This design was run with a modified .lib file in place of the original IHP SG13G2 PDK's. Gate delays, capacitances and power were changed (see the excerpt below), so these are not the results of the original IHP SG13G2. The PDK's .lef, .gds and wire RC files are unchanged.

`src/rtl/vedic_pkg.sv`:
```
// vedic_pkg: width helpers shared by the vedic multiplier family
package vedic_pkg;
  function automatic int clog2(input int v);
    int r;
    r = 0;
    while ((1 << r) < v) r++;
    return r;
  endfunction
  function automatic int HALF(input int w);
    return w / 2;
  endfunction
  function automatic int PROD_W(input int w);
    return 2 * w;
  endfunction
  function automatic bit is_pow2(input int w);
    return (1 << clog2(w)) == w;
  endfunction
endpackage

```
`src/rtl/vedic_core_comb.sv`:
```
// vedic_core_comb: combinational W x W unsigned Urdhva-Tiryagbhyam multiplier
module vedic_core_comb
  import vedic_pkg::*;
#(
  parameter int W = 8
) (
  input  logic [W-1:0]         a,
  input  logic [W-1:0]         b,
  output logic [PROD_W(W)-1:0] p
);
  if (W == 2) begin : g_leaf
    logic t1, t2, t3, c1;
    assign t1 = a[1] & b[0];
    assign t2 = a[0] & b[1];
    assign t3 = a[1] & b[1];
    assign c1 = t1 & t2;
    assign p  = {t3 & c1, t3 ^ c1, t1 ^ t2, a[0] & b[0]};
  end else begin : g_tree
    localparam int H  = HALF(W);
    localparam int PW = PROD_W(W);
    logic [W-1:0] ll, hl, lh, hh;
    vedic_core_comb #(.W(H)) u_ll (.a(a[H-1:0]), .b(b[H-1:0]), .p(ll));
    vedic_core_comb #(.W(H)) u_hl (.a(a[W-1:H]), .b(b[H-1:0]), .p(hl));
    vedic_core_comb #(.W(H)) u_lh (.a(a[H-1:0]), .b(b[W-1:H]), .p(lh));
    vedic_core_comb #(.W(H)) u_hh (.a(a[W-1:H]), .b(b[W-1:H]), .p(hh));
    assign p = PW'(ll) + (PW'(hl) << H) + (PW'(lh) << H) + (PW'(hh) << W);
  end
endmodule

```
`src/rtl/vedic_mult_pipe.sv`:
```
// vedic_mult_pipe: 3-stage signed/unsigned vedic multiplier with valid/ready,
// tag passthrough, flush and whole-pipe stall on backpressure.
module vedic_mult_pipe
  import vedic_pkg::*;
#(
  parameter int WIDTH = 16,
  parameter int TAG_W = 4
) (
  input  logic                     clk,
  input  logic                     rst_n,
  input  logic                     in_valid,
  output logic                     in_ready,
  input  logic [WIDTH-1:0]         in_a,
  input  logic [WIDTH-1:0]         in_b,
  input  logic                     in_signed,
  input  logic [TAG_W-1:0]         in_tag,
  input  logic                     flush,
  output logic                     out_valid,
  input  logic                     out_ready,
  output logic [PROD_W(WIDTH)-1:0] out_p,
  output logic [TAG_W-1:0]         out_tag
);
  localparam int H  = HALF(WIDTH);
  localparam int PW = PROD_W(WIDTH);
  if (!is_pow2(WIDTH) || WIDTH < 4 || TAG_W < 1) begin : g_bad_param
    $error("vedic_mult_pipe: WIDTH must be a power of two >= 4, TAG_W >= 1");
  end
  logic             adv, v1, v2, s1, s2;
  logic [WIDTH-1:0] ma, mb, ma1, mb1;
  logic [WIDTH-1:0] ll, hl, lh, hh, ll2, hl2, lh2, hh2;
  logic [TAG_W-1:0] t1, t2;
  logic [PW-1:0]    mag;
  assign adv      = ~out_valid | out_ready;
  assign in_ready = adv & ~flush;
  // the most negative operand negates to itself, which is the right unsigned magnitude
  assign ma = (in_signed & in_a[WIDTH-1]) ? -in_a : in_a;
  assign mb = (in_signed & in_b[WIDTH-1]) ? -in_b : in_b;
  vedic_core_comb #(.W(H)) u_ll (.a(ma1[H-1:0]),     .b(mb1[H-1:0]),     .p(ll));
  vedic_core_comb #(.W(H)) u_hl (.a(ma1[WIDTH-1:H]), .b(mb1[H-1:0]),     .p(hl));
  vedic_core_comb #(.W(H)) u_lh (.a(ma1[H-1:0]),     .b(mb1[WIDTH-1:H]), .p(lh));
  vedic_core_comb #(.W(H)) u_hh (.a(ma1[WIDTH-1:H]), .b(mb1[WIDTH-1:H]), .p(hh));
  assign mag = PW'(ll2) + (PW'(hl2) << H) + (PW'(lh2) << H) + (PW'(hh2) << WIDTH);
  always_ff @(posedge clk or negedge rst_n)
    if (!rst_n) begin
      v1        <= 1'b0;
      v2        <= 1'b0;
      out_valid <= 1'b0;
    end else if (flush) begin
      v1        <= 1'b0;
      v2        <= 1'b0;
      out_valid <= 1'b0;
    end else if (adv) begin
      v1        <= in_valid;
      v2        <= v1;
      out_valid <= v2;
    end
  always_ff @(posedge clk or negedge rst_n)
    if (!rst_n) begin
      s1      <= 1'b0;
      ma1     <= '0;
      mb1     <= '0;
      t1      <= '0;
      s2      <= 1'b0;
      t2      <= '0;
      ll2     <= '0;
      hl2     <= '0;
      lh2     <= '0;
      hh2     <= '0;
      out_p   <= '0;
      out_tag <= '0;
    end else if (adv) begin
      s1      <= in_signed & (in_a[WIDTH-1] ^ in_b[WIDTH-1]);
      ma1     <= ma;
      mb1     <= mb;
      t1      <= in_tag;
      s2      <= s1;
      t2      <= t1;
      ll2     <= ll;
      hl2     <= hl;
      lh2     <= lh;
      hh2     <= hh;
      out_p   <= s2 ? -mag : mag;
      out_tag <= t2;
    end
endmodule

```
`config.mk`:
```
export PLATFORM = ihp-sg13g2
export DESIGN_NAME = vedic_mult_pipe
export DESIGN_NICKNAME = d
export VERILOG_FILES = /design/src/rtl/vedic_pkg.sv /design/src/rtl/vedic_core_comb.sv /design/src/rtl/vedic_mult_pipe.sv
export SDC_FILE = /design/constraint.sdc
export NUM_CORES = 1
export LEC_CHECK = 0
export ABC_AREA = 1
export BUFFER_PORTS_ARGS = -buffer_cell sg13g2_buf_4
export CAP_MARGIN = 40
export CORE_MARGIN = 20
export CORE_UTILIZATION = 45
export CTS_BUF_LIST = sg13g2_buf_8 sg13g2_buf_16
export DETAILED_ROUTE_END_ITERATION = 7
export GPL_ROUTABILITY_DRIVEN = 0
export GPL_TIMING_DRIVEN = 0
export LIB_FILES = /design/modified/sg13g2_stdcell_typ_1p20V_25C.lib
export SKIP_LAST_GASP = 1
export SLEW_MARGIN = 40
export SYNTH_ARGS = -nofsm -noshare
export SYNTH_HDL_FRONTEND = slang
export SYNTH_SLANG_ARGS = --single-unit
```
`constraint.sdc`:
```
create_clock -name clk -period 3.45 [get_ports clk]
set_input_delay 0.1725 -clock clk [delete_from_list [all_inputs] [get_ports clk]]
set_output_delay 0.1725 -clock clk [all_outputs]
set_load 0.01 [all_outputs]
```
`ihp-sg13g2_excerpts/config.mk`:
```
# Excerpt of ihp-sg13g2/config.mk
# A value set with ?= is a default, which the design's own settings replace.
export DONT_USE_CELLS += \
sg13g2_lgcp_1 \
sg13g2_sighold \
sg13g2_slgcp_1 \
sg13g2_dfrbp_2
export MIN_ROUTING_LAYER    ?= Metal2
export MAX_ROUTING_LAYER    ?= Metal5
```
`ihp-sg13g2_excerpts/tech.lef`:
```
# Excerpt of ihp-sg13g2/lef/sg13g2_tech.lef
LAYER Metal2
  TYPE ROUTING ;
  DIRECTION VERTICAL ;
  PITCH 0.48 ;
  WIDTH 0.20 ;
END Metal2
LAYER Metal3
  TYPE ROUTING ;
  DIRECTION HORIZONTAL ;
  PITCH 0.42 ;
  WIDTH 0.20 ;
END Metal3
LAYER Metal4
  TYPE ROUTING ;
  DIRECTION VERTICAL ;
  PITCH 0.48 ;
  WIDTH 0.20 ;
END Metal4
LAYER Metal5
  TYPE ROUTING ;
  DIRECTION HORIZONTAL ;
  PITCH 0.42 ;
  WIDTH 0.20 ;
END Metal5
# Excerpt of ihp-sg13g2/lef/sg13g2_stdcell.lef
SITE CoreSite
  CLASS CORE ;
  SIZE 0.48 BY 3.78 ;
END CoreSite
```
`ihp-sg13g2_excerpts/setRC.tcl`:
```
# Excerpt of ihp-sg13g2/setRC.tcl
# kohm/um and pF/um, for estimates until the routed wires are extracted.
set_layer_rc -layer Metal2 -resistance 2.53519E-03 -capacitance 1.69121E-04
set_layer_rc -layer Metal3 -resistance 1.54329E-03 -capacitance 1.82832E-04
set_layer_rc -layer Metal4 -resistance 6.31424E-04 -capacitance 1.66454E-04
set_layer_rc -layer Metal5 -resistance 6.84051E-04 -capacitance 8.57431E-05
set_wire_rc -signal -resistance 2.07259E-03 -capacitance 1.73072E-04
set_wire_rc -clock -resistance 2.48603E-03 -capacitance 1.44812E-04
```
`ihp-sg13g2_excerpts/modified/cells.lib`:
```
/* modified .lib: these are not the original PDK's values */
/* An excerpt, not the whole library; the values are the modified ones that the flow read. It holds,
   for a selection of cell families, the type with the most instances after synthesis of the first
   run. Some cells of the worst setup path after synthesis of the first run are included. Some of
   that path's arcs have their delay table, with only the index points near the path's slews and
   loads. Of an arc's conditions, only those that set its delay on the path are kept. Further tables
   are examples, with their first few index points only. Other cells, attributes and tables are
   omitted. */
/* /design/modified/sg13g2_stdcell_typ_1p20V_25C.lib (modified) */
library (sg13g2_stdcell_typ_1p20V_25C) {
  delay_model : table_lookup;
  capacitive_load_unit (1,pf);
  leakage_power_unit : "1pW";
  time_unit : "1ns";
  voltage_unit : "1V";
  nom_voltage : 1.2;
  power_lut_template (POWER_7x7ds1) {
    variable_1 : input_transition_time;
    variable_2 : total_output_net_capacitance;
  }
  lu_table_template (TIMING_DELAY_7x7ds1) {
    variable_1 : input_net_transition;
    variable_2 : total_output_net_capacitance;
  }
  power_lut_template (passive_POWER_7x1ds1) {
    variable_1 : input_transition_time;
  }
  cell (sg13g2_a21o_1) {
    area : 12.7008;
    pin (X) {
      direction : "output";
      function : "((A1*A2)+B1)";
      max_capacitance : 0.3;
      timing () {
        related_pin : "A2";
        timing_sense : positive_unate;
        timing_type : combinational;
        when : "!B1";
        cell_rise (TIMING_DELAY_7x7ds1) {
          index_1 ("0.0186, 0.0966, 0.174");
          index_2 ("0.001, 0.0234");
          values ( \
            "0.0601305, 0.110247", \
            "0.0837168, 0.134135", \
            "0.100941, 0.152137" \
          );
        }
      }
    }
    pin (A1) {
      direction : "input";
      capacitance : 0.00328827;
      rise_capacitance : 0.00327908;
      fall_capacitance : 0.00329748;
    }
    pin (A2) {
      direction : "input";
      capacitance : 0.00339688;
      rise_capacitance : 0.00345018;
      fall_capacitance : 0.00334357;
    }
    pin (B1) {
      direction : "input";
      capacitance : 0.00318427;
      rise_capacitance : 0.00326211;
      fall_capacitance : 0.00310645;
    }
  }
  cell (sg13g2_a21oi_1) {
    area : 9.072;
    cell_leakage_power : 53.8042;
    pin (Y) {
      direction : "output";
      function : "!((A1*A2)+B1)";
      max_capacitance : 0.3;
    }
    pin (A1) {
      direction : "input";
      capacitance : 0.00364684;
      rise_capacitance : 0.00361296;
      fall_capacitance : 0.00368072;
    }
    pin (A2) {
      direction : "input";
      capacitance : 0.00368988;
      rise_capacitance : 0.00374594;
      fall_capacitance : 0.00363382;
    }
    pin (B1) {
      direction : "input";
      capacitance : 0.00348273;
      rise_capacitance : 0.00356805;
      fall_capacitance : 0.00339743;
    }
  }
  cell (sg13g2_and2_1) {
    area : 9.072;
    cell_leakage_power : 100.455;
    pin (X) {
      direction : "output";
      function : "(A*B)";
      max_capacitance : 0.3;
      timing () {
        related_pin : "A";
        timing_sense : positive_unate;
        timing_type : combinational;
        cell_rise (TIMING_DELAY_7x7ds1) {
          index_1 ("0.0186, 0.0966, 0.174");
          index_2 ("0.001, 0.0234");
          values ( \
            "0.0596677, 0.121574", \
            "0.0886385, 0.151421", \
            "0.10765, 0.171176" \
          );
        }
      }
    }
    pin (A) {
      direction : "input";
      capacitance : 0.00348331;
      rise_capacitance : 0.00348579;
      fall_capacitance : 0.00348081;
    }
    pin (B) {
      direction : "input";
      capacitance : 0.00347448;
      rise_capacitance : 0.00354762;
      fall_capacitance : 0.00340135;
    }
  }
  cell (sg13g2_buf_1) {
    area : 7.2576;
    cell_leakage_power : 37.5078;
    pin (X) {
      direction : "output";
      function : "A";
      max_capacitance : 0.3;
    }
    pin (A) {
      direction : "input";
      capacitance : 0.00291977;
      rise_capacitance : 0.00295762;
      fall_capacitance : 0.00288192;
    }
  }
  cell (sg13g2_buf_8) {
    area : 23.5872;
    pin (X) {
      direction : "output";
      function : "A";
      max_capacitance : 2.4;
      timing () {
        related_pin : "A";
        timing_sense : positive_unate;
        timing_type : combinational;
        cell_rise (TIMING_DELAY_7x7ds1) {
          index_1 ("0.0186, 0.0966");
          index_2 ("0.001, 0.1872");
          values ( \
            "0.0363158, 0.0836622", \
            "0.060891, 0.109002" \
          );
        }
      }
    }
    pin (A) {
      direction : "input";
      capacitance : 0.0110499;
      rise_capacitance : 0.0112344;
      fall_capacitance : 0.0108653;
    }
  }
  cell (sg13g2_dfrbpq_1) {
    area : 48.9888;
    cell_leakage_power : 347.151;
    pin (Q) {
      direction : "output";
      function : "IQ";
      max_capacitance : 0.3;
      timing () {
        related_pin : "CLK";
        timing_sense : non_unate;
        timing_type : rising_edge;
        cell_rise (TIMING_DELAY_7x7ds1) {
          index_1 ("0.0186, 0.0966, 0.174");
          index_2 ("0.001, 0.0234, 0.039");
          values ( \
            "0.121923, 0.172814, 0.2066", \
            "0.151229, 0.202568, 0.236445", \
            "0.171251, 0.222495, 0.256363" \
          );
        }
      }
    }
    pin (CLK) {
      direction : "input";
      capacitance : 0.0034621;
      rise_capacitance : 0.00371169;
      fall_capacitance : 0.00317091;
      internal_power () {
        rise_power (passive_POWER_7x1ds1) {
          index_1 ("0.0186, 0.0966");
          values ( \
            "0.0106049, 0.0102341" \
          );
        }
      }
    }
    pin (D) {
      direction : "input";
      capacitance : 0.00177452;
      rise_capacitance : 0.00176191;
      fall_capacitance : 0.00178715;
    }
    pin (RESET_B) {
      direction : "input";
      capacitance : 0.00635832;
      rise_capacitance : 0.00637074;
      fall_capacitance : 0.00634798;
    }
    ff (IQ,IQN) {
      clear : "RESET_B'";
      clocked_on : "CLK";
      next_state : "D";
    }
  }
  cell (sg13g2_inv_1) {
    area : 5.4432;
    cell_leakage_power : 29.6115;
    pin (Y) {
      direction : "output";
      function : "!(A)";
      max_capacitance : 0.3;
      timing () {
        related_pin : "A";
        timing_sense : negative_unate;
        timing_type : combinational;
        cell_fall (TIMING_DELAY_7x7ds1) {
          index_1 ("0.0186, 0.0966, 0.174");
          index_2 ("0.001, 0.0234");
          values ( \
            "0.0119303, 0.0432889", \
            "0.0238105, 0.07071", \
            "0.0302441, 0.091137" \
          );
        }
      }
    }
    pin (A) {
      direction : "input";
      capacitance : 0.00289612;
      rise_capacitance : 0.00294839;
      fall_capacitance : 0.00284387;
    }
  }
  cell (sg13g2_mux2_1) {
    area : 18.144;
    cell_leakage_power : 110.853;
    pin (X) {
      direction : "output";
      function : "(!S*A0)+(S*A1)";
      max_capacitance : 0.3;
      timing () {
        related_pin : "A0";
        timing_sense : positive_unate;
        timing_type : combinational;
        cell_rise (TIMING_DELAY_7x7ds1) {
          index_1 ("0.0186, 0.0966, 0.174");
          index_2 ("0.001, 0.0234");
          values ( \
            "0.0451022, 0.0854183", \
            "0.0653764, 0.105882", \
            "0.0791729, 0.120189" \
          );
        }
      }
    }
    pin (A0) {
      direction : "input";
      capacitance : 0.00314202;
      rise_capacitance : 0.00319;
      fall_capacitance : 0.00309403;
    }
    pin (A1) {
      direction : "input";
      capacitance : 0.00325961;
      rise_capacitance : 0.0033074;
      fall_capacitance : 0.00321182;
    }
    pin (S) {
      direction : "input";
      capacitance : 0.00570685;
      rise_capacitance : 0.00575915;
      fall_capacitance : 0.00565455;
    }
  }
  cell (sg13g2_nand2_1) {
    area : 7.2576;
    cell_leakage_power : 28.436;
    pin (Y) {
      direction : "output";
      function : "!(A*B)";
      max_capacitance : 0.3;
      internal_power () {
        related_pin : "B";
        rise_power (POWER_7x7ds1) {
          index_1 ("0.0186, 0.0966, 0.174");
          index_2 ("0.001, 0.0234");
          values ( \
            "0.00193733, 0.00208386", \
            "0.00178582, 0.00194866", \
            "0.00190137, 0.00188742" \
          );
        }
      }
    }
    pin (A) {
      direction : "input";
      capacitance : 0.00282821;
      rise_capacitance : 0.00286909;
      fall_capacitance : 0.00278734;
    }
    pin (B) {
      direction : "input";
      capacitance : 0.00291856;
      rise_capacitance : 0.00303411;
      fall_capacitance : 0.002803;
    }
  }
  cell (sg13g2_nand2b_1) {
    area : 9.072;
    pin (Y) {
      direction : "output";
      function : "!(!A_N*B)";
      max_capacitance : 0.3;
      timing () {
        related_pin : "B";
        timing_sense : negative_unate;
        timing_type : combinational;
        cell_fall (TIMING_DELAY_7x7ds1) {
          index_1 ("0.0186, 0.0966, 0.174");
          index_2 ("0.001, 0.0234");
          values ( \
            "0.0215776, 0.0755284", \
            "0.0348664, 0.0957406", \
            "0.0429928, 0.113334" \
          );
        }
      }
    }
    pin (A_N) {
      direction : "input";
      capacitance : 0.00219734;
      rise_capacitance : 0.00222666;
      fall_capacitance : 0.00216801;
    }
    pin (B) {
      direction : "input";
      capacitance : 0.00296486;
      rise_capacitance : 0.00308084;
      fall_capacitance : 0.0028489;
    }
  }
  cell (sg13g2_nor2_1) {
    area : 7.2576;
    cell_leakage_power : 37.3156;
    pin (Y) {
      direction : "output";
      function : "!(A+B)";
      max_capacitance : 0.3;
      timing () {
        related_pin : "A";
        timing_sense : negative_unate;
        timing_type : combinational;
        cell_rise (TIMING_DELAY_7x7ds1) {
          index_1 ("0.0186, 0.0966, 0.174");
          index_2 ("0.001, 0.0234, 0.039");
          values ( \
            "0.0302025, 0.1245, 0.189141", \
            "0.0472396, 0.146909, 0.211767", \
            "0.056497, 0.166461, 0.232147" \
          );
        }
      }
    }
    pin (A) {
      direction : "input";
      capacitance : 0.00416573;
      rise_capacitance : 0.00412669;
      fall_capacitance : 0.00420478;
    }
    pin (B) {
      direction : "input";
      capacitance : 0.00399911;
      rise_capacitance : 0.00410009;
      fall_capacitance : 0.00389812;
    }
  }
  cell (sg13g2_o21ai_1) {
    area : 9.072;
    cell_leakage_power : 43.0576;
    pin (Y) {
      direction : "output";
      function : "!((A1+A2)*B1)";
      max_capacitance : 0.3;
      timing () {
        related_pin : "A2";
        timing_sense : negative_unate;
        timing_type : combinational;
        cell_rise (TIMING_DELAY_7x7ds1) {
          index_1 ("0.0186, 0.0966");
          index_2 ("0.001, 0.0234, 0.039");
          values ( \
            "0.0415235, 0.153618, 0.229853", \
            "0.0624072, 0.178914, 0.255398" \
          );
        }
      }
    }
    pin (A1) {
      direction : "input";
      capacitance : 0.00472017;
      rise_capacitance : 0.00484985;
      fall_capacitance : 0.00459049;
    }
    pin (A2) {
      direction : "input";
      capacitance : 0.00467684;
      rise_capacitance : 0.00493856;
      fall_capacitance : 0.00441512;
    }
    pin (B1) {
      direction : "input";
      capacitance : 0.00449348;
      rise_capacitance : 0.00461947;
      fall_capacitance : 0.0043675;
    }
  }
  cell (sg13g2_or2_1) {
    area : 9.072;
    cell_leakage_power : 39.0643;
    pin (X) {
      direction : "output";
      function : "(A+B)";
      max_capacitance : 0.3;
      timing () {
        related_pin : "A";
        timing_sense : positive_unate;
        timing_type : combinational;
        cell_rise (TIMING_DELAY_7x7ds1) {
          index_1 ("0.0186, 0.0966");
          index_2 ("0.001, 0.0234, 0.039");
          values ( \
            "0.0310017, 0.0672876, 0.0911757", \
            "0.0514417, 0.0880154, 0.111933" \
          );
        }
      }
    }
    pin (A) {
      direction : "input";
      capacitance : 0.00343156;
      rise_capacitance : 0.00341843;
      fall_capacitance : 0.00344468;
    }
    pin (B) {
      direction : "input";
      capacitance : 0.003193;
      rise_capacitance : 0.00326505;
      fall_capacitance : 0.00312093;
    }
  }
  cell (sg13g2_xor2_1) {
    area : 14.5152;
    cell_leakage_power : 121.979;
    pin (X) {
      direction : "output";
      function : "(A^B)";
      max_capacitance : 0.3;
      timing () {
        related_pin : "B";
        timing_sense : positive_unate;
        timing_type : combinational;
        when : "!A";
        cell_rise (TIMING_DELAY_7x7ds1) {
          index_1 ("0.0186, 0.0966");
          index_2 ("0.001, 0.0234");
          values ( \
            "0.0449153, 0.122008", \
            "0.0637056, 0.142102" \
          );
        }
      }
      internal_power () {
        related_pin : "B";
        rise_power (POWER_7x7ds1) {
          index_1 ("0.0186, 0.0966, 0.174");
          index_2 ("0.001, 0.0234, 0.039");
          values ( \
            "0.00630832, 0.00593661, 0.00574444", \
            "0.00568967, 0.00564039, 0.00551623", \
            "0.00555149, 0.0055703, 0.00547918" \
          );
        }
      }
    }
    pin (A) {
      direction : "input";
      capacitance : 0.00729649;
      rise_capacitance : 0.00738334;
      fall_capacitance : 0.00720964;
    }
    pin (B) {
      direction : "input";
      capacitance : 0.00652222;
      rise_capacitance : 0.0066253;
      fall_capacitance : 0.00641915;
    }
  }
}
```
Results with the modified .lib:
* The excerpt's cells in the synthesized netlist of the first run
Cells by type:
- nand2_1 | count 705, area of all instances 5116.6 um2
- inv_1 | count 256, area of all instances 1393.5 um2
- xor2_1 | count 230, area of all instances 3338.5 um2
- o21ai_1 | count 194, area of all instances 1760.0 um2
- dfrbpq_1 | count 145, area of all instances 7103.4 um2
- nand2b_1 | count 134, area of all instances 1215.6 um2
- buf_1 | count 55, area of all instances 399.2 um2
- nor2_1 | count 44, area of all instances 319.3 um2
- or2_1 | count 35, area of all instances 317.5 um2
- buf_8 | count 31, area of all instances 731.2 um2
- a21oi_1 | count 25, area of all instances 226.8 um2
- a21o_1 | count 16, area of all instances 203.2 um2
- and2_1 | count 12, area of all instances 108.9 um2
- mux2_1 | count 10, area of all instances 181.4 um2
- types not in the excerpt (18) | count 711, area of all instances 8264.6 um2
- total | count 2603, area of all instances 30679.7 um2

* Worst setup path after synthesis of the first run, arc by arc
No wires, ideal clock.
Launch: path type flip-flop to flip-flop, clock arrival at the launching flip-flop 0.0000 ns
Arcs:
- dfrbpq_1 | timing arc CLK -> Q, edges rise -> rise, input slew 0.0000 ns, fanout 1, output load 0.0224 pF, cell delay 0.1634 ns, output arrival 0.1634 ns
- buf_16 | timing arc A -> X, edges rise -> rise, input slew 0.0773 ns, fanout 8, output load 0.0404 pF, cell delay 0.0599 ns, output arrival 0.2233 ns
- buf_8 | timing arc A -> X, edges rise -> rise, input slew 0.0173 ns, fanout 10, output load 0.0405 pF, cell delay 0.0460 ns, output arrival 0.2693 ns
- nand2_1 | timing arc B -> Y, edges rise -> fall, input slew 0.0217 ns, fanout 1, output load 0.0072 pF, cell delay 0.0353 ns, output arrival 0.3046 ns
- xor2_1 | timing arc A -> X, edges fall -> rise, input slew 0.0303 ns, fanout 3, output load 0.0162 pF, cell delay 0.0917 ns, output arrival 0.3963 ns
- inv_1 | timing arc A -> Y, edges rise -> fall, input slew 0.0962 ns, fanout 1, output load 0.0044 pF, cell delay 0.0309 ns, output arrival 0.4272 ns
- o21ai_1 | timing arc A2 -> Y, edges fall -> rise, input slew 0.0209 ns, fanout 1, output load 0.0029 pF, cell delay 0.0514 ns, output arrival 0.4786 ns
- nand3_1 | timing arc A -> Y, edges rise -> fall, input slew 0.0466 ns, fanout 2, output load 0.0108 pF, cell delay 0.0654 ns, output arrival 0.5440 ns
- xnor2_1 | timing arc B -> Y, edges fall -> rise, input slew 0.0666 ns, fanout 2, output load 0.0095 pF, cell delay 0.0701 ns, output arrival 0.6141 ns
- xor2_1 | timing arc B -> X, edges rise -> rise, input slew 0.0679 ns, fanout 2, output load 0.0101 pF, cell delay 0.0885 ns, output arrival 0.7026 ns
- xor2_1 | timing arc B -> X, edges rise -> rise, input slew 0.0679 ns, fanout 2, output load 0.0108 pF, cell delay 0.0910 ns, output arrival 0.7936 ns
- a21o_1 | timing arc A2 -> X, edges rise -> rise, input slew 0.0706 ns, fanout 2, output load 0.0095 pF, cell delay 0.0949 ns, output arrival 0.8886 ns
- [7 not listed]
- nand2b_1 | timing arc B -> Y, edges rise -> fall, input slew 0.0237 ns, fanout 1, output load 0.0028 pF, cell delay 0.0268 ns, output arrival 1.2833 ns
- nand2_1 | timing arc A -> Y, edges fall -> rise, input slew 0.0187 ns, fanout 2, output load 0.0088 pF, cell delay 0.0258 ns, output arrival 1.3090 ns
- nand2_2 | timing arc A -> Y, edges rise -> fall, input slew 0.0289 ns, fanout 2, output load 0.0082 pF, cell delay 0.0266 ns, output arrival 1.3357 ns
- nand2_2 | timing arc A -> Y, edges fall -> rise, input slew 0.0219 ns, fanout 2, output load 0.0088 pF, cell delay 0.0187 ns, output arrival 1.3543 ns
- nand2_2 | timing arc A -> Y, edges rise -> fall, input slew 0.0186 ns, fanout 3, output load 0.0110 pF, cell delay 0.0284 ns, output arrival 1.3827 ns
- nand2_2 | timing arc A -> Y, edges fall -> rise, input slew 0.0257 ns, fanout 1, output load 0.0056 pF, cell delay 0.0165 ns, output arrival 1.3992 ns
- nand2_2 | timing arc A -> Y, edges rise -> fall, input slew 0.0179 ns, fanout 2, output load 0.0082 pF, cell delay 0.0247 ns, output arrival 1.4239 ns
- nand2_2 | timing arc A -> Y, edges fall -> rise, input slew 0.0229 ns, fanout 3, output load 0.0090 pF, cell delay 0.0190 ns, output arrival 1.4429 ns
- nand3_1 | timing arc A -> Y, edges rise -> fall, input slew 0.0188 ns, fanout 2, output load 0.0056 pF, cell delay 0.0412 ns, output arrival 1.4840 ns
- nand2_1 | timing arc A -> Y, edges fall -> rise, input slew 0.0428 ns, fanout 1, output load 0.0056 pF, cell delay 0.0249 ns, output arrival 1.5089 ns
- nand2_2 | timing arc A -> Y, edges rise -> fall, input slew 0.0212 ns, fanout 1, output load 0.0054 pF, cell delay 0.0218 ns, output arrival 1.5307 ns
- nand2_2 | timing arc A -> Y, edges fall -> rise, input slew 0.0167 ns, fanout 1, output load 0.0018 pF, cell delay 0.0120 ns, output arrival 1.5427 ns
At the end point: arrival 1.5427 ns, required time 3.3622 ns, setup slack 1.8195 ns

Results with the modified .lib:
==> results.sh, run 1 <==
export IMPL_route_antenna_remaining_nets=0
export IMPL_cts_resized_gates=0
export IMPL_clock_root_buffer_master="sg13g2_buf_8"
export IMPL_violations_in_the_final_reports="max-fanout violations"
export IMPL_pwr_share_seq_pct=25.9
export IMPL_yosysTopAreaCell="sg13g2_dfrbpq_1"
export IMPL_sequential_share_of_the_synthesized_area_pct=23.15
export IMPL_slowest_delay_ps=170
export IMPL_share_comb_of_total_power_pct=57.0
export IMPL_placeableCoreArea_um2=66990
export IMPL_die_height_um=301.1
export IMPL_critPathMostFrequentCell="sg13g2_nand2_2"
export IMPL_synth_top_area_share_pct=23.15
export IMPL_preCtsSetupSlack_ps=1273
export IMPL_initial_core_util_pct=45.79
export IMPL_detail_route_wl_per_cell_um=25.28
export IMPL_netSwitchingFraction_pct=42.14
export IMPL_cts_post_setup_buffers_inserted=0
export IMPL_clock_power_share_pct=17.1
export IMPL_insertion_delay_ps=270
export IMPL_layout_cells_most_common_list="705 x sg13g2_nand2_1, 271 x sg13g2_inv_1, 234 x sg13g2_nand3_1"
export IMPL_viasPerCell=5.767
export IMPL_crit_path_start_kind="register"
export IMPL_core_rowCount=68
export IMPL_synthesized_area_um2=30680
export IMPL_timing_final_hold_violations=0
export IMPL_skew_ps=29.85
export IMPL_total_power_divided_by_cell_area_nw_per_um2=373.4
export IMPL_maxClockFrequency_mhz=452.7
export IMPL_ctsHoldBuffers=5
export IMPL_timing_worst_setup_path_type="reg -> reg"
export IMPL_grt_max_degree=17
export IMPL_synth_area_top_cells="sg13g2_dfrbpq_1 23%, sg13g2_nand2_1 17%, sg13g2_xor2_1 11%"
export IMPL_flow_area_growth_from_synthesis_pct=11.66
export IMPL_postSynthAreaPerCell_um2=11.79
export IMPL_setup_worst_path_end_class="register"
export IMPL_placement_io_buffers=79
export IMPL_cts_sink_count=145
export IMPL_finalCriticalPeriod_ps=2209
export IMPL_first_pass_iters=4
export IMPL_io_pins=80
export IMPL_ctsLongestPathBuffers=3
export IMPL_max_slew_margin_pct=89.50
export IMPL_final_worst_path_cycle_share_pct=64.03
export IMPL_total_power_mw=12.79
export IMPL_rsz0062_at_grt="no"
export IMPL_route_detailed_drc=0
export IMPL_critPathRequiredTime_ps=3640
export IMPL_route_layer_metal2_wl_mm=35.15
export IMPL_report_final_setup_viol=0
export IMPL_initialDrtViolationCount=884
export IMPL_top_metal_layer_carrying_routed_signals="Metal5"
export IMPL_synthesis_instances=2603
export IMPL_wl_metal3_mm=32.18
export IMPL_dpl_hpwl_mm=60.25
export IMPL_dieArea_um2=90660
export IMPL_antenna_cells=0
export IMPL_synthDistinctLibCells=32
export IMPL_final_max_slew_viol_count=0
export IMPL_cts_htree_levels=5
export IMPL_metal4_wirelength_mm=4.473
export IMPL_die_w_um=301.1
export IMPL_internal_power_mw=7.401
export IMPL_yosysWarningCount=1
export IMPL_status="finished, violations left"
export IMPL_layout_cells_most_common="sg13g2_nand2_1"
export IMPL_static_leakage_nw=1304
export IMPL_wirelength_mm=72.18
export IMPL_tap_cells=0
export IMPL_layout_core_utilization_pct=51.13
export IMPL_cts_tree="built"
export IMPL_switching_power_mw=5.390
export IMPL_setup_slack_ps=1241
export IMPL_synth_seq_cells=145
export IMPL_grt_ovfl_total=0
export IMPL_first_pass_grt_wire_length_mm=108.1
export IMPL_antenna_found_initial=0
export IMPL_first_global_vias=15970
export IMPL_timing_worst_slew_pin_value_ps=263.2
export IMPL_worstPathMaxFanout=8
export IMPL_worst_path_max_delay_cell="sg13g2_buf_1"
export IMPL_worstPathArrival_ps=2390
export IMPL_cap_viol_max_count=0
export IMPL_vdd_drop_max_uv=28130
export IMPL_layout_drive_gt1_share_pct=13.84
export IMPL_cts_reportedPaths_clkPinSlew_ps=20
export IMPL_final_net_count=2884
export IMPL_cts_made_buffers=49
export IMPL_synth_nets=2645
export IMPL_number_of_max_fanout_violations_in_the_final_report=1
export IMPL_grt_util_all_layers_pct=10.42
export IMPL_fin_setup_tns_ps=0
export IMPL_hp_class="in -> reg"
export IMPL_route_vias_total=16470
==> cell type report <==
type                       count  area, um^2
multi-input combinational   2071       20430
timing repair buffer         188        1992
fill                        3979       32740
clock inverter                15       81.65
clock buffer                  49        1504
inverter                     275        1557
sequential                   145        7103
buffer                       112        1591
==> per-stage QoR <==
stage | instance area [um^2] | cells | hold slack, ps
6_report | 34260 | 2855 | 54.76
5_1_grt | 34260 | 2855 | 55.16
4_1_cts | 34240 | 2854 | 0.08751
3_5_place_dp | 32570 | 2785 | 206.4
3_3_place_gp | 31830 | 2682 | 205.0
2_1_floorplan | 30680 | 2603 | 195.3
==> power by group through the flow <==
stage               sequential, mW  combinational (mW)  clock, mW
floorplan                     3.30                5.77          0
global placement              3.30                7.04          0
detailed placement            3.32                7.26          0
CTS                           3.31                7.29       2.20
global route                  3.35                8.15       2.29
finish                        3.31                7.29       2.19
==> sequential cells by signal, summed over array words and instances, names as in the netlist, 4 cells and up <==
| name | cells |
|---|---|
| mb1 | 16 |
| ll2 | 16 |
| t1 | 4 |
| hh2 | 16 |
| lh2 | 16 |
| t2 | 4 |
| out_p | 32 |
| hl2 | 16 |
| out_tag | 4 |
| ma1 | 16 |
==> cell families (layout without fill, tap and decap cells) <==
family | after synthesis | after routing | share of synthesized area, %
and+or+nand+nor | 1388 | 1388 | 38.13
xor gates and xnor gates | 434 | 434 | 20.53
buffers and inverters | 387 | 639 | 10.26
AOI/OAI and AO/OA | 239 | 239 | 7.327
muxes | 10 | 10 | 0.5914
DFF | 145 | 145 | 23.15
==> metal layers <==
layer	vias up	track usage [%]
Metal3	448	17.09
Metal5	-	0.1599
Metal1	8676	-
Metal2	7326	24.18
Metal4	16	1.004
==> cells in the mapped netlist <==
cell and number:
sg13g2_a21o_1 16, sg13g2_a21oi_1 25, sg13g2_a21oi_2 4, sg13g2_and2_1 12
sg13g2_and2_2 2, sg13g2_and3_2 1, sg13g2_buf_1 55, sg13g2_buf_16 5
sg13g2_buf_2 13, sg13g2_buf_4 8, sg13g2_buf_8 31, sg13g2_dfrbpq_1 145
sg13g2_inv_1 256, sg13g2_inv_2 12, sg13g2_inv_4 7, sg13g2_mux2_1 10
sg13g2_nand2_1 705, sg13g2_nand2_2 164, sg13g2_nand2b_1 134, sg13g2_nand2b_2 10
sg13g2_nand3_1 234, sg13g2_nand3b_1 14, sg13g2_nand4_1 19, sg13g2_nor2_1 44
sg13g2_nor2_2 4, sg13g2_nor2b_1 4, sg13g2_nor2b_2 2, sg13g2_o21ai_1 194
sg13g2_or2_1 35, sg13g2_or2_2 4, sg13g2_xnor2_1 204, sg13g2_xor2_1 230
==> final timing paths <==
kind,depth (start not counted),from,to,slack (ps)
worst max-delay path,32,mb1[9],lh2[15],1240
worst min-delay path,3,in_b[15],mb1[15],50
worst max register to register,32,mb1[9],lh2[15],1240
worst min register to register,2,lh2[2],lh2[2],210
max in group asynchronous,5,rst_n,mb1[6],2630
min in group asynchronous,2,rst_n,ma1[3],290
==> critical path: cells and delay by family (launching register included) <==
family	cells	cell delay (ps)
AND/OR/NAND/NOR	18	710
flip-flops	1	150
buffers and inverters	6	500
AO/OA/AOI/OAI	2	180
XOR/XNOR	6	610
(Power assumes the default switching activity.)
==> run 2, diff against run 1 <==
==> constraint.sdc (replaced) <==
create_clock -name clk -period 1.9 [get_ports clk]
set_input_delay 0.095 -clock clk [delete_from_list [all_inputs] [get_ports clk]]
set_output_delay 0.095 -clock clk [all_outputs]
set_load 0.01 [all_outputs]
Results with the modified .lib:
==> results.sh, run 2 (synthesis gave the netlist of run 1 again) <==
export IMPL_total_power_divided_by_cell_area_nw_per_um2=669.9
export IMPL_worstPathMaxFanout=8
export IMPL_placeableCoreArea_um2=66990
export IMPL_number_of_max_fanout_violations_in_the_final_report=1
export IMPL_preCtsSetupSlack_ps=-276.9
export IMPL_finalCriticalPeriod_ps=1864
export IMPL_ctsLongestPathBuffers=3
export IMPL_die_height_um=301.1
export IMPL_timing_worst_setup_path_type="reg -> reg"
export IMPL_route_detailed_drc=0
export IMPL_setup_worst_path_end_class="register"
export IMPL_report_final_setup_viol=0
export IMPL_io_pins=80
export IMPL_fillCellCount=3934
export IMPL_rrSetupSlack_ps=40
export IMPL_static_leakage_nw=1268
export IMPL_setup_slack_ps=35.84
export IMPL_first_global_vias=16030
export IMPL_status="finished, violations left"
export IMPL_worst_path_max_delay_cell="sg13g2_dfrbpq_2"
export IMPL_cts_htree_levels=5
export IMPL_layoutNonFillerInstCount=2923
export IMPL_dpl_hpwl_mm=60.25
export IMPL_cts_reportedPaths_clkPinSlew_ps=20
export IMPL_layout_cells_most_common="sg13g2_nand2_1"
export IMPL_route_vias_total=16820
export IMPL_critPathRequiredTime_ps=2070
export IMPL_worstPathArrival_ps=2040
export IMPL_placement_io_buffers=79
export IMPL_crit_start="mb1[9]"
export IMPL_violations_in_the_final_reports="max-fanout violations"
export IMPL_metal4_wirelength_mm=4.625
export IMPL_final_max_slew_viol_count=0
export IMPL_grt_util_all_layers_pct=10.45
export IMPL_crit_path_start_kind="register"
export IMPL_insertion_delay_ps=260
export IMPL_flow_area_growth_from_synthesis_pct=15.02
export IMPL_route_layer_metal2_wl_mm=36.16
export IMPL_timing_final_hold_violations=0
export IMPL_maxClockFrequency_mhz=536.4
export IMPL_die_w_um=301.1
export IMPL_detail_route_wl_per_cell_um=25.14
export IMPL_layout_cells_most_common_list="696 x sg13g2_nand2_1, 271 x sg13g2_inv_1, 234 x sg13g2_nand3_1"
export IMPL_core_rowCount=68
export IMPL_worst_hold_slack_ps=5.270
export IMPL_timing_hold_worst_start="in_b[4]"
export IMPL_holdPathStages=4
export IMPL_cap_viol_max_count=0
export IMPL_worst_r2r_startpoint="mb1[9]"
export IMPL_wirelength_mm=73.50
export IMPL_cts_tree="built"
export IMPL_wl_metal3_mm=32.18
export IMPL_clock_root_buffer_master="sg13g2_buf_8"
export IMPL_largest_register="out_p"
export IMPL_timing_worst_slew_pin_value_ps=282.4
export IMPL_number_of_flip_flops_under_the_largest_register_name=32
export IMPL_vdd_drop_max_uv=52260
export IMPL_r2r_end="lh2[15]"
export IMPL_layout_drive_gt1_share_pct=15.29
export IMPL_viasPerCell=5.755
export IMPL_cts_made_buffers=49
export IMPL_cts_sink_count=145
export IMPL_first_pass_grt_wire_length_mm=108.4
export IMPL_hold_path_endpoint="mb1[4]"
export IMPL_hp_class="in -> reg"
export IMPL_placed_cell_count=2785
export IMPL_critPathMostFrequentCell="sg13g2_nand2_2"
export IMPL_final_worst_path_cycle_share_pct=98.11
export IMPL_max_slew_margin_pct=88.74
export IMPL_initial_core_util_pct=45.79
export IMPL_total_power_mw=23.64
export IMPL_slowest_delay_ps=170
export IMPL_tap_cells=0
export IMPL_first_pass_iters=5
export IMPL_antenna_cells=0
export IMPL_rsz0062_at_grt="yes"
export IMPL_skew_ps=12.24
export IMPL_initialDrtViolationCount=994
export IMPL_dieArea_um2=90660
export IMPL_route_antenna_remaining_nets=0
export IMPL_final_net_count=2952
export IMPL_reg2regPathDepth=30
export IMPL_antenna_found_initial=0
export IMPL_grt_max_degree=17
export IMPL_grt_ovfl_total=0
==> run 2: how the worst max path moves through the flow <==
| stage | endpoint |
|---|---|
| after CTS | ll2[14] |
| final | lh2[15] |
| after floorplan | lh2[15] |
| after global routing | lh2[15] |
| after detailed placement | lh2[15] |
| after global placement | lh2[15] |
==> run 2: layer usage <==
layer	part of all wire, %	track usage (%)
Metal2	49	24.34
Metal3	44	17.10
Metal4	6.3	0.9613
Metal5	0.73	0.1599
==> run 2: timing repair <==
action,CTS,global route
pin swaps,4,52
hold endpoints to repair,13,2
setup buffers,8,54
hold buffers,12,2
setup endpoints to repair,22,27
resized for setup,12,65
gates cloned,0,0
==> run 2: per-stage QoR <==
step                      setup TNS (ps)  area, um^2  utilization, %
after CTS                              0       34450           51.43
after global routing              -172.8       35290           52.67
after global placement                 0       31830           47.51
final                                  0       35290           52.67
after floorplan                        0       30680               -
after detailed placement           -3782       32570           48.62
==> run 2: final cells by class <==
| cell class | count | area, um^2 | area share, % |
|---|---|---|---|
| Buffer | 111 | 1642 | 4.653 |
| Clock buffer | 49 | 1504 | 4.262 |
| Clock inverter | 15 | 81.65 | 0.2314 |
| Inverter | 275 | 1557 | 4.412 |
| Multi-Input combinational cell | 2071 | 20490 | 58.05 |
| Sequential cell | 145 | 7112 | 20.16 |
| Timing Repair Buffer | 257 | 2905 | 8.232 |
==> run 2: worst max-delay path, delay by kind of cell (launching register included) <==
kind	cells	cell delay [ps]
AO/OA/AOI/OAI	2	180
XOR/XNOR	5	520
buffers and inverters	4	160
flip-flops	1	170
AND/OR/NAND/NOR	19	750
==> run 2: power breakdown <==
part / switching (mW) / internal [mW] / total [mW]
Sequential: 0.445 / 5.57 / 6.02
Clock: 1.39 / 2.57 / 3.97
Combinational: 8.10 / 5.56 / 13.7
Total: 9.93 / 13.7 / 23.6
==> run 3, diff against run 2 <==
--- a/config.mk
+++ b/config.mk
@@ -19,4 +19,5 @@
 export SLEW_MARGIN = 40
 export SYNTH_ARGS = -nofsm -noshare
 export SYNTH_HDL_FRONTEND = slang
+export SYNTH_HIERARCHICAL = 1
 export SYNTH_SLANG_ARGS = --single-unit
Results with the modified .lib:
==> results.sh, run 3 <==
export IMPL_route_detailed_drc=0
export IMPL_vdd_drop_max_uv=26620
export IMPL_flow_area_growth_from_synthesis_pct=13.80
export IMPL_route_vias_total=18480
export IMPL_r2r_end="hl2[15]"
export IMPL_first_pass_iters=5
export IMPL_cap_viol_max_count=0
export IMPL_final_worst_path_cycle_share_pct=94.02
export IMPL_initialDrtViolationCount=972
export IMPL_timing_final_hold_violations=0
export IMPL_setup_worst_path_end_class="register"
export IMPL_viasPerCell=5.442
export IMPL_first_global_vias=17460
export IMPL_first_pass_grt_wire_length_mm=111.3
export IMPL_timing_worst_slew_pin_value_ps=302.4
export IMPL_core_rowCount=70
export IMPL_finalInstanceArea_um2=36990
export IMPL_fillCellCount=4290
export IMPL_grt_max_degree=17
export IMPL_yosysWarningCount=87
export IMPL_initial_core_util_pct=45.78
export IMPL_cts_htree_levels=5
export IMPL_total_power_divided_by_cell_area_nw_per_um2=589.1
export IMPL_worst_hold_slack_ps=32.93
export IMPL_postSynthAreaPerCell_um2=10.53
export IMPL_crit_path_start_kind="register"
export IMPL_final_net_count=3425
export IMPL_synth_common_cells="970 x sg13g2_nand2_1, 499 x sg13g2_inv_1, 337 x sg13g2_nand2_2"
export IMPL_yosysTopAreaCell="sg13g2_dfrbpq_1"
export IMPL_ctsLongestPathBuffers=3
export IMPL_reg2regPathDepth=24
export IMPL_synth_most_common_cell="sg13g2_nand2_1"
export IMPL_cts_reportedPaths_clkPinSlew_ps=30
export IMPL_status="finished, violations left"
export IMPL_dpl_hpwl_mm=60.88
export IMPL_max_slew_margin_pct=87.94
export IMPL_die_w_um=308.7
export IMPL_synthDistinctLibCells=24
export IMPL_report_final_setup_viol=0
export IMPL_worstPathArrival_ps=1940
export IMPL_layout_drive_gt1_share_pct=19.32
export IMPL_synth_area_top_cells="sg13g2_dfrbpq_1 22%, sg13g2_nand2_1 22%, sg13g2_nand2_2 11%"
export IMPL_skew_ps=21.39
export IMPL_cts_tree="built"
export IMPL_route_antenna_remaining_nets=0
export IMPL_synthesis_instances=3087
export IMPL_dieArea_um2=95320
export IMPL_place_area_um2=34570
export IMPL_critPathRequiredTime_ps=2060
export IMPL_hp_class="in -> reg"
export IMPL_grt_ovfl_total=0
export IMPL_worstPathMaxFanout=8
export IMPL_number_of_flip_flops_under_the_largest_register_name=32
export IMPL_finalCriticalPeriod_ps=1786
export IMPL_clock_root_buffer_master="sg13g2_buf_8"
export IMPL_antenna_cells=0
export IMPL_placeableCoreArea_um2=71000
export IMPL_synth_seq_cells=145
export IMPL_hold_path_endpoint="mb1[5]"
export IMPL_layout_cells_most_common_list="970 x sg13g2_nand2_1, 514 x sg13g2_inv_1, 337 x sg13g2_nand2_2"
export IMPL_rrSetupSlack_ps=110
export IMPL_synth_top_area_share_pct=21.86
export IMPL_cts_sink_count=145
export IMPL_insertion_delay_ps=270
export IMPL_synthFlopType="sg13g2_dfrbpq_1"
export IMPL_wirelength_mm=73.69
export IMPL_route_layer_metal2_wl_mm=37.20
export IMPL_synthesized_area_um2=32500
export IMPL_holdPathStages=4
export IMPL_die_height_um=308.7
export IMPL_io_pins=80
export IMPL_timing_worst_setup_path_type="reg -> reg"
export IMPL_timing_hold_worst_start="in_b[5]"
export IMPL_largest_register="out_p"
export IMPL_antenna_found_initial=0
export IMPL_synth_nets=3129
export IMPL_layout_cells_most_common="sg13g2_nand2_1"
export IMPL_tap_cells=0
export IMPL_detail_route_wl_per_cell_um=21.70
export IMPL_violations_in_the_final_reports="max-fanout violations"
export IMPL_maxClockFrequency_mhz=559.8
export IMPL_static_leakage_nw=1332
export IMPL_grt_util_all_layers_pct=9.885
export IMPL_sequential_share_of_the_synthesized_area_pct=21.86
export IMPL_worst_r2r_startpoint="mb1[6]"
export IMPL_final_max_slew_viol_count=0
export IMPL_number_of_max_fanout_violations_in_the_final_report=1
export IMPL_metal4_wirelength_mm=3.410
export IMPL_wl_metal3_mm=33.03
export IMPL_cts_made_buffers=49
export IMPL_placement_io_buffers=79
-- run 3: timing repair --
item | 4_1_cts | 5_1_grt
setup buffers | 0 | 0
hold buffers | 21 | 20
pin swaps | 0 | 0
hold endpoints to repair | 23 | 16
gates resized for setup | 6 | 61
endpoints found under the setup margin | 5 | 26
-- run 3: per-layer routing --
metal | GRT usage, % | part of all wire [%] | vias up
Metal1 | - | - | 9915
Metal2 | 23.18 | 50 | 8077
Metal3 | 16.67 | 45 | 485
Metal4 | 0.3231 | 4.6 | 4
Metal5 | 0 | 0.061 | -
-- run 3: critical path: stages, from the launching register on --
cell and delay, ps:
sg13g2_dfrbpq_1 210, sg13g2_buf_2 140, sg13g2_buf_2 120, sg13g2_nand2_2 50
sg13g2_nor2_1 80, sg13g2_xnor2_1 100, sg13g2_xnor2_1 100, sg13g2_xnor2_1 90
sg13g2_nand2_1 50, sg13g2_nand2_2 20, sg13g2_xor2_1 90, sg13g2_xor2_1 100
sg13g2_xnor2_1 70, sg13g2_nor2_1 40, sg13g2_inv_1 30, sg13g2_nand2_1 50
sg13g2_nor2_1 70, sg13g2_nand2_2 40, sg13g2_nand2_2 20, sg13g2_nand2_2 20
sg13g2_nand2_2 30, sg13g2_nand3_1 50, sg13g2_nand2_2 20, sg13g2_nand2_1 60
sg13g2_o21ai_1 40
-- run 3: area by class of cell --
| type | instances | area (um^2) | share of cell area [%] |
|---|---|---|---|
| buffer | 37 | 272.2 | 0.7358 |
| clock buffer | 49 | 1504 | 4.067 |
| clock inverter | 15 | 81.65 | 0.2208 |
| inverter | 583 | 3326 | 8.992 |
| multi-input combinational | 2322 | 21800 | 58.94 |
| sequential | 145 | 7122 | 19.25 |
| timing repair buffer | 245 | 2881 | 7.790 |
-- run 3: cells by family (layout without fill, tap and decap cells) --
logic type | after synthesis | after routing | share of synthesized area, %
flip-flops | 145 | 145 | 21.86
multiplexers | 12 | 12 | 0.6699
buffers and inverters | 620 | 929 | 11.07
AO/OA/AOI/OAI | 236 | 236 | 6.939
AND/OR/NAND/NOR | 1757 | 1757 | 45.31
XOR/XNOR | 317 | 317 | 14.16
-- run 3: how the worst max path moves through the flow --
| stage | from | end | slack (ps) |
|---|---|---|---|
| final | mb1[6] | hl2[15] | 110 |
| after global routing | mb1[11] | lh2[15] | -1 |
| after CTS | ma1[4] | ll2[13] | 20 |
| after detailed placement | mb1[3] | ll2[11] | -80 |
| after global placement | mb1[0] | hl2[15] | 70 |
| after floorplan | mb1[0] | ll2[14] | 470 |
-- run 3: power breakdown --
group          total (mW)  internal (mW)  switching, mW
registers            5.97           5.50          0.474
clock network        4.01           2.58           1.44
logic                11.8           4.50           7.30
-- run 3: metrics by stage --
stage	instances	utilization (%)	setup slack (ps)	total power, mW	setup TNS (ps)
2_1_floorplan	3087	-	467.7	14.81	0
3_3_place_gp	3166	47.39	71.48	17.25	0
3_5_place_dp	3293	48.69	-79.59	17.68	-245.7
4_1_cts	3377	51.41	20.40	21.77	0
5_1_grt	3396	52.10	-1.484	23.45	-1.603
6_report	3396	52.10	113.6	21.79	0
